[src/rtl/gfx_pkg.sv]
// -----------------------------------------------------------------------------
// gfx_pkg
// Shared types and constants for the barycentric attribute interpolator.
//   argb_t   : ARGB8888 colour, alpha in the most significant byte
//   state_t  : interpolator sequencing states
//   ONE_Q    : 1.0 in unsigned Q0.POINT_WIDTH
// -----------------------------------------------------------------------------
package gfx_pkg;

    localparam int POINT_WIDTH = 16;
    localparam int COLOR_WIDTH = 32;
    localparam int CHANNELS    = 4;

    localparam logic [POINT_WIDTH:0] ONE_Q = (POINT_WIDTH + 1)'(1) << POINT_WIDTH;

    typedef struct packed {
        logic [7:0] a;
        logic [7:0] r;
        logic [7:0] g;
        logic [7:0] b;
    } argb_t;

    typedef enum logic [2:0] {
        IDLE,
        MAC0,
        MAC1,
        MAC2,
        WRITE,
        WAIT
    } state_t;

endpackage

[src/rtl/gfx_attr_mac.sv]
// -----------------------------------------------------------------------------
// gfx_attr_mac
// One-channel multiply-accumulate with round-to-nearest and saturation.
//   clk_i, rst_i : clock, asynchronous active-high reset
//   clr          : zero the accumulator (takes priority over en)
//   en           : add a * b into the accumulator this cycle
//   a            : attribute operand (colour channel or depth)
//   b            : unsigned Q0.frac_width weight (may reach 1.0 or above)
//   result       : round/saturate of (accumulator + a * b), i.e. the value the
//                  accumulator would hold after this cycle's add
// -----------------------------------------------------------------------------
module gfx_attr_mac #(
    parameter int a_width    = 8,
    parameter int b_width    = 17,
    parameter int acc_width  = 26,
    parameter int frac_width = 16,
    parameter int out_width  = 8
) (
    input  logic                 clk_i,
    input  logic                 rst_i,
    input  logic                 clr,
    input  logic                 en,
    input  logic [a_width-1:0]   a,
    input  logic [b_width-1:0]   b,
    output logic [out_width-1:0] result
);

    localparam int prod_width = a_width + b_width;
    localparam logic [acc_width:0] half = (acc_width + 1)'(1) << (frac_width - 1);

    logic [prod_width-1:0] prod;
    logic [acc_width-1:0]  acc;
    logic [acc_width-1:0]  sum;
    logic [acc_width:0]    shifted;

    assign prod    = prod_width'(a) * prod_width'(b);
    assign sum     = acc + acc_width'(prod);
    // One extra bit so adding the rounding half can never wrap.
    assign shifted = ({1'b0, sum} + half) >> frac_width;
    assign result  = (|shifted[acc_width:out_width]) ? '1 : shifted[out_width-1:0];

    always_ff @(posedge clk_i or posedge rst_i) begin
        if (rst_i) begin
            acc <= '0;
        end else if (clr) begin
            acc <= '0;
        end else if (en) begin
            acc <= sum;
        end
    end

endmodule

[src/rtl/gfx_attr_interp.sv]
// -----------------------------------------------------------------------------
// gfx_attr_interp
// Per-pixel barycentric interpolator: f2 = 1 - f0 - f1 (saturating at 0),
// blends three ARGB8888 vertex colours and three depths over three MAC cycles,
// then presents one fragment with a write/ack handshake.
//   clk_i, rst_i           : clock, asynchronous active-high reset
//   write_i / ack_o        : pixel strobe in, one-cycle "pixel consumed" pulse out
//   factor0_i, factor1_i   : Q0.point_width weights of vertices 0 and 1
//   x_i, y_i               : raster position
//   color0_i..color2_i     : vertex colours
//   z0_i..z2_i             : vertex depths
//   color_en_i, z_en_i     : 1 = interpolate, 0 = pass vertex 0 value
//   write_o / ack_i        : one-cycle fragment strobe out, acknowledge in
//   x_o, y_o, color_o, z_o : fragment (held until the next fragment)
// -----------------------------------------------------------------------------
module gfx_attr_interp
    import gfx_pkg::*;
#(
    parameter int point_width = POINT_WIDTH,
    parameter int color_width = COLOR_WIDTH
) (
    input  logic                   clk_i,
    input  logic                   rst_i,
    input  logic                   write_i,
    output logic                   ack_o,
    input  logic [point_width-1:0] factor0_i,
    input  logic [point_width-1:0] factor1_i,
    input  logic [point_width-1:0] x_i,
    input  logic [point_width-1:0] y_i,
    input  logic [color_width-1:0] color0_i,
    input  logic [color_width-1:0] color1_i,
    input  logic [color_width-1:0] color2_i,
    input  logic [point_width-1:0] z0_i,
    input  logic [point_width-1:0] z1_i,
    input  logic [point_width-1:0] z2_i,
    input  logic                   color_en_i,
    input  logic                   z_en_i,
    output logic                   write_o,
    input  logic                   ack_i,
    output logic [point_width-1:0] x_o,
    output logic [point_width-1:0] y_o,
    output logic [color_width-1:0] color_o,
    output logic [point_width-1:0] z_o
);

    localparam int PW = point_width;
    localparam logic [PW:0] one_q = (PW + 1)'(1) << PW;

    state_t        state;
    logic [PW-1:0] f0, f1, x, y, z0, z1, z2;
    logic [PW:0]   f2;
    argb_t         col0, col1, col2;
    logic          color_en, z_en;

    logic [PW:0]   sum_f, f2_next;
    logic [PW:0]   op_factor;
    argb_t         op_color;
    logic [PW-1:0] op_z;
    logic          mac_clr, mac_en;
    logic [31:0]   blended;
    logic [PW-1:0] z_res;

    // f0 + f1 needs pw+1 bits; anything above 1.0 leaves no weight for vertex 2.
    assign sum_f   = {1'b0, factor0_i} + {1'b0, factor1_i};
    assign f2_next = (sum_f <= one_q) ? (one_q - sum_f) : '0;

    // Accumulators are cleared every idle cycle, so each pixel starts from zero.
    assign mac_clr = (state == IDLE);
    assign mac_en  = (state == MAC0) || (state == MAC1) || (state == MAC2);

    // NOTE: every always_comb output gets a default first so no latch is inferred.
    always_comb begin
        op_factor = '0;
        op_color  = '0;
        op_z      = '0;
        case (state)
            MAC0: begin
                op_factor = {1'b0, f0};
                op_color  = col0;
                op_z      = z0;
            end
            MAC1: begin
                op_factor = {1'b0, f1};
                op_color  = col1;
                op_z      = z1;
            end
            MAC2: begin
                op_factor = f2;
                op_color  = col2;
                op_z      = z2;
            end
            default: ;
        endcase
    end

    for (genvar ch = 0; ch < CHANNELS; ch++) begin : g_chan
        gfx_attr_mac #(
            .a_width   (8),
            .b_width   (PW + 1),
            .acc_width (8 + PW + 2),
            .frac_width(PW),
            .out_width (8)
        ) u_mac (
            .clk_i (clk_i),
            .rst_i (rst_i),
            .clr   (mac_clr),
            .en    (mac_en),
            .a     (op_color[8*ch +: 8]),
            .b     (op_factor),
            .result(blended[8*ch +: 8])
        );
    end

    gfx_attr_mac #(
        .a_width   (PW),
        .b_width   (PW + 1),
        .acc_width (2*PW + 2),
        .frac_width(PW),
        .out_width (PW)
    ) u_mac_z (
        .clk_i (clk_i),
        .rst_i (rst_i),
        .clr   (mac_clr),
        .en    (mac_en),
        .a     (op_z),
        .b     (op_factor),
        .result(z_res)
    );

    // NOTE: sequential state uses non-blocking assignments only, so every
    // register sees the pre-edge value of every other register.
    always_ff @(posedge clk_i or posedge rst_i) begin
        if (rst_i) begin
            // NOTE: the input latches are plain registers, not a memory, so they
            // are reset along with the outputs at negligible cost.
            state    <= IDLE;
            write_o  <= 1'b0;
            ack_o    <= 1'b0;
            x_o      <= '0;
            y_o      <= '0;
            color_o  <= '0;
            z_o      <= '0;
            f0       <= '0;
            f1       <= '0;
            f2       <= '0;
            x        <= '0;
            y        <= '0;
            z0       <= '0;
            z1       <= '0;
            z2       <= '0;
            col0     <= '0;
            col1     <= '0;
            col2     <= '0;
            color_en <= 1'b0;
            z_en     <= 1'b0;
        end else begin
            write_o <= 1'b0;
            ack_o   <= 1'b0;
            case (state)
                IDLE: begin
                    if (write_i) begin
                        f0       <= factor0_i;
                        f1       <= factor1_i;
                        f2       <= f2_next;
                        x        <= x_i;
                        y        <= y_i;
                        col0     <= color0_i;
                        col1     <= color1_i;
                        col2     <= color2_i;
                        z0       <= z0_i;
                        z1       <= z1_i;
                        z2       <= z2_i;
                        color_en <= color_en_i;
                        z_en     <= z_en_i;
                        state    <= MAC0;
                    end
                end
                MAC0: state <= MAC1;
                MAC1: state <= MAC2;
                MAC2: begin
                    // MAC results already include vertex 2's product this cycle.
                    x_o     <= x;
                    y_o     <= y;
                    color_o <= color_en ? blended : col0;
                    z_o     <= z_en ? z_res : z0;
                    write_o <= 1'b1;
                    state   <= WRITE;
                end
                WRITE: begin
                    if (ack_i) begin
                        ack_o <= 1'b1;
                        state <= IDLE;
                    end else begin
                        state <= WAIT;
                    end
                end
                WAIT: begin
                    if (ack_i) begin
                        ack_o <= 1'b1;
                        state <= IDLE;
                    end
                end
                default: state <= IDLE;
            endcase
        end
    end

endmodule

[config.mk]
export PLATFORM = asap7
export DESIGN_NAME = gfx_attr_interp
export DESIGN_NICKNAME = d
export VERILOG_FILES = /design/src/rtl/gfx_pkg.sv /design/src/rtl/gfx_attr_mac.sv /design/src/rtl/gfx_attr_interp.sv
export SDC_FILE = /design/constraint.sdc
export NUM_CORES = 2
export LEC_CHECK = 0
export CORE_ASPECT_RATIO = 2
export CORE_MARGIN = 1
export CORE_UTILIZATION = 35
export CORNER = WC
export CTS_BUF_LIST = BUFx4_ASAP7_75t_R
export DETAILED_ROUTE_END_ITERATION = 16
export DONT_BUFFER_PORTS = 1
export GPL_ROUTABILITY_DRIVEN = 0
export PLACE_DENSITY = 0.48
export SLEW_MARGIN = 20
export SYNTH_ARGS = -nofsm -noshare
export SYNTH_HDL_FRONTEND = slang
export SYNTH_SLANG_ARGS = --single-unit
[constraint.sdc]
# times in ps, capacitances in fF
create_clock -name clk_i -period 2590 [get_ports clk_i]
set_input_delay 129.5 -clock clk_i [delete_from_list [all_inputs] [get_ports clk_i]]
set_output_delay 129.5 -clock clk_i [all_outputs]
set_load 2 [all_outputs]
==> impl_metrics.toml <==
[die]
core-area_um2 = 2040
num_rows = 236
initial_utilization = 0.352
design.die.area_um2 = 2240
die_w_um = 34.0
die_h_um = 66.0
io_pins = 296

[synth]
ys_seq_area_frac = 0.238
ys_ff_latch = 450
synth_async_sr_flop_share = 1.00
synth_most_common_cell = "INVx1"
yosysTopAreaCell = "DFFASRHQNx1"
synth_top_area_share = 0.238
syn_inst = 5586
synth_area_um2 = 717
syn_avg_cell_area_um2 = 0.128
synthDistinctLibCells = 43
synthTopCellsByCount = "1040 x INVx1, 693 x FAx1, 594 x NAND2x1"
yosysWarningCount = 1
synth_flop_cell = "DFFASRHQNx1"
synth.area.top_cells = "DFFASRHQNx1 24%, FAx1 20%, XNOR2x2 7.5%"

[worst_setup_path]
critPathRequiredTime_ps = 2723
cp_top_family = "simple AND/OR/NAND/NOR gates"
critPathSlowestCell = "FAx1"
crit_cells = 28
cpMostUsedCell = "FAx1"
reg2reg_depth = 28
worstSetupStartpointType = "flop"
cp_max_fo = 28
crit_path_end_kind = "flop"
cp_num_buf_inv = 4
max_stage_delay_ps = 155
setup.worst_path.class = "flop to flop"
crit_arrival_ps = 2423

[outcome]
outcome = "complete, no violations"

[route]
via_per_inst = 7.19
wl_m2_um = 6410
drt_iter0_drc = 1166
drc = 0
route.vias.total = 51300
wl_per_cell_um = 2.85
ant_nets = 0
drt_pre_antenna_iters = 4
route.m4.wl_um = 1350
wirelength_um = 20400
m3_length_um = 12100

[clocking]
clkSinkCount = 450
tritoncts = "built"
cts-root-buf = "BUFx4"
cts-buffers-inserted = 79
htree_num_levels = 3
clk_latency_ps = 183
cts.clk_slew.worst_paths_ps = 31
clk_path_buf_depth = 3

[grt]
grt.overflow.total = 0
grt_max_degree = 87
grt_pass1_wl_um = 30100
grt_pass1_vias = 50000
track_usage = 0.109

[timing]
period_needed_ps = 2291
tns_ps = 0
worst_pin_slew_ps = 247
slew_headroom = 0.229
setup_viol = 0
hold_viol_final = 0
fin_worst_skew_ps = 23.0
post-route-period-util = 0.885
fmax_ghz = 0.437
rsz0062_at_grt = "no"
maxSlewViolCount = 0

[finish]
syn2layout_area_growth_pct = 11.1
num-fill-cells = 10400
drive_gt1_frac = 0.346
multi_input_area_um2 = 475
fin_nets = 7389
regArea_um2 = 171
antenna_cells = 0

[hold_path]
hp-class = "primary input to flop"
hold_path_depth = 3

[run]
drv_cap = 0

[placed_design]
dp_hpwl_um = 15800
portBuffers = 0
worst register-to-register path: cells and delay by family, from the launching register on:
kind / cells / stage delay (ps)
adders and majority gates: 4 / 462
and+or+nand+nor: 12 / 942
buffers and inverters: 4 / 315
xor gates and xnor gates: 1 / 68
DFF: 1 / 147
AOI/OAI and AO/OA: 7 / 318
final cells by class:
class | instances | area share
sequential | 450 | 0.214
multi-input combinational | 3744 | 0.596
tap | 591 | 0.0216
clock buffer | 107 | 0.0137
inverter | 1040 | 0.0573
tie | 450 | 0.0247
timing repair buffer | 717 | 0.0690
clock inverter | 36 | 0.00326
what timing repair did:
item / in CTS / in global routing
setup buffers: 0 / 0
endpoints found under the hold margin: 255 / 8
hold buffers: 591 / 8
path summary, 6_finish.rpt:
path                            slack, ps                     from                 endpoint
worst max register to register        299                 state[1]                   z_o[0]
min in group asynchronous              26                    rst_i                 col2[11]
worst min register to register         80  g_chan[3].u_mac.acc[23]  g_chan[3].u_mac.acc[23]
worst max-delay path                  299                 state[1]                   z_o[0]
max in group asynchronous            2011                    rst_i           u_mac_z.acc[6]
worst min-delay path                   21            factor0_i[13]                   f2[13]
logic make-up (layout without fill, tap and decap cells):
kind of cell / Yosys count / count (layout) / share of synthesized area
AO/OA/AOI/OAI: 811 / 811 / 0.136
XOR/XNOR: 441 / 441 / 0.0987
adder cells (fa/ha/maj): 846 / 846 / 0.225
buffers and inverters: 1391 / 1900 / 0.0994
flip-flops: 450 / 450 / 0.238
other: 1 / 450 / 0.0000610
AND/OR/NAND/NOR: 1646 / 1646 / 0.203
state kept, by name (all words and copies together) (netlist names):
name and cells:
z_en 1, color_o 32, col0 32, col1 32, x_o 16, z2 16
f0 16, x 16, u_mac_z.acc 34, f1 16, g_chan.u_mac.acc 104, ack_o 1
color_en 1, z0 16, y 16, z_o 16, write_o 1, z1 16
state 3, y_o 16, f2 17, col2 32
metal layers:
metal / part of all wire / track usage / vias up
M4: 0.066 / 0.0203 / 313
M5: 0.024 / 0.0195 / 2
M2: 0.31 / 0.209 / 31100
M6: 0 / 0 / 0
M1: - / - / 17400
M7: 0 / 0 / -
M3: 0.59 / 0.271 / 2500
stage by stage:
| step | setup WS (ps) | area [um^2] | hold WS [ps] | cells | utilization |
|---|---|---|---|---|---|
| after global routing | 202 | 797 | 0.220 | 7135 | 0.391 |
| after floorplan | 252 | 737 | 77.6 | 6035 | - |
| after global placement | 311 | 737 | 80.8 | 6375 | 0.362 |
| after detailed placement | 301 | 738 | 81.3 | 6379 | 0.362 |
| final | 299 | 797 | 21.1 | 7135 | 0.391 |
| after CTS | 291 | 794 | 0.0574 | 7113 | 0.390 |
layout by cell type (no fill, tap or decap), drive strengths merged, types with 2 or more instances in the layout:
master,netlist,final
AOI211,8,8
AO21,95,95
XOR2,103,103
AO221,34,34
OR3,62,62
XNOR2,338,338
TIEHI,1,450
AO211,8,8
AND3,451,451
OA222,4,4
OA21,309,309
INV,1040,1075
AOI221,7,7
DFFASRHQN,450,450
OAI21,31,31
OR4,14,14
NOR2,75,75
MAJ,153,153
AND4,17,17
AOI22,2,2
OA31,3,3
AND2,303,303
NAND2,594,594
AND5,4,4
OA221,5,5
AO22,32,32
OR2,111,111
BUF,351,824
NAND3,5,5
AO31,2,2
OR5,7,7
AO32,16,16
AOI21,30,30
OA211,47,47
NOR3,3,3
OAI22,163,163
FA,693,693
OA22,14,14
Power is left out: the tool's default activity adds up to more than one toggle a clock period on the data nets, which glitch-free logic cannot reach.
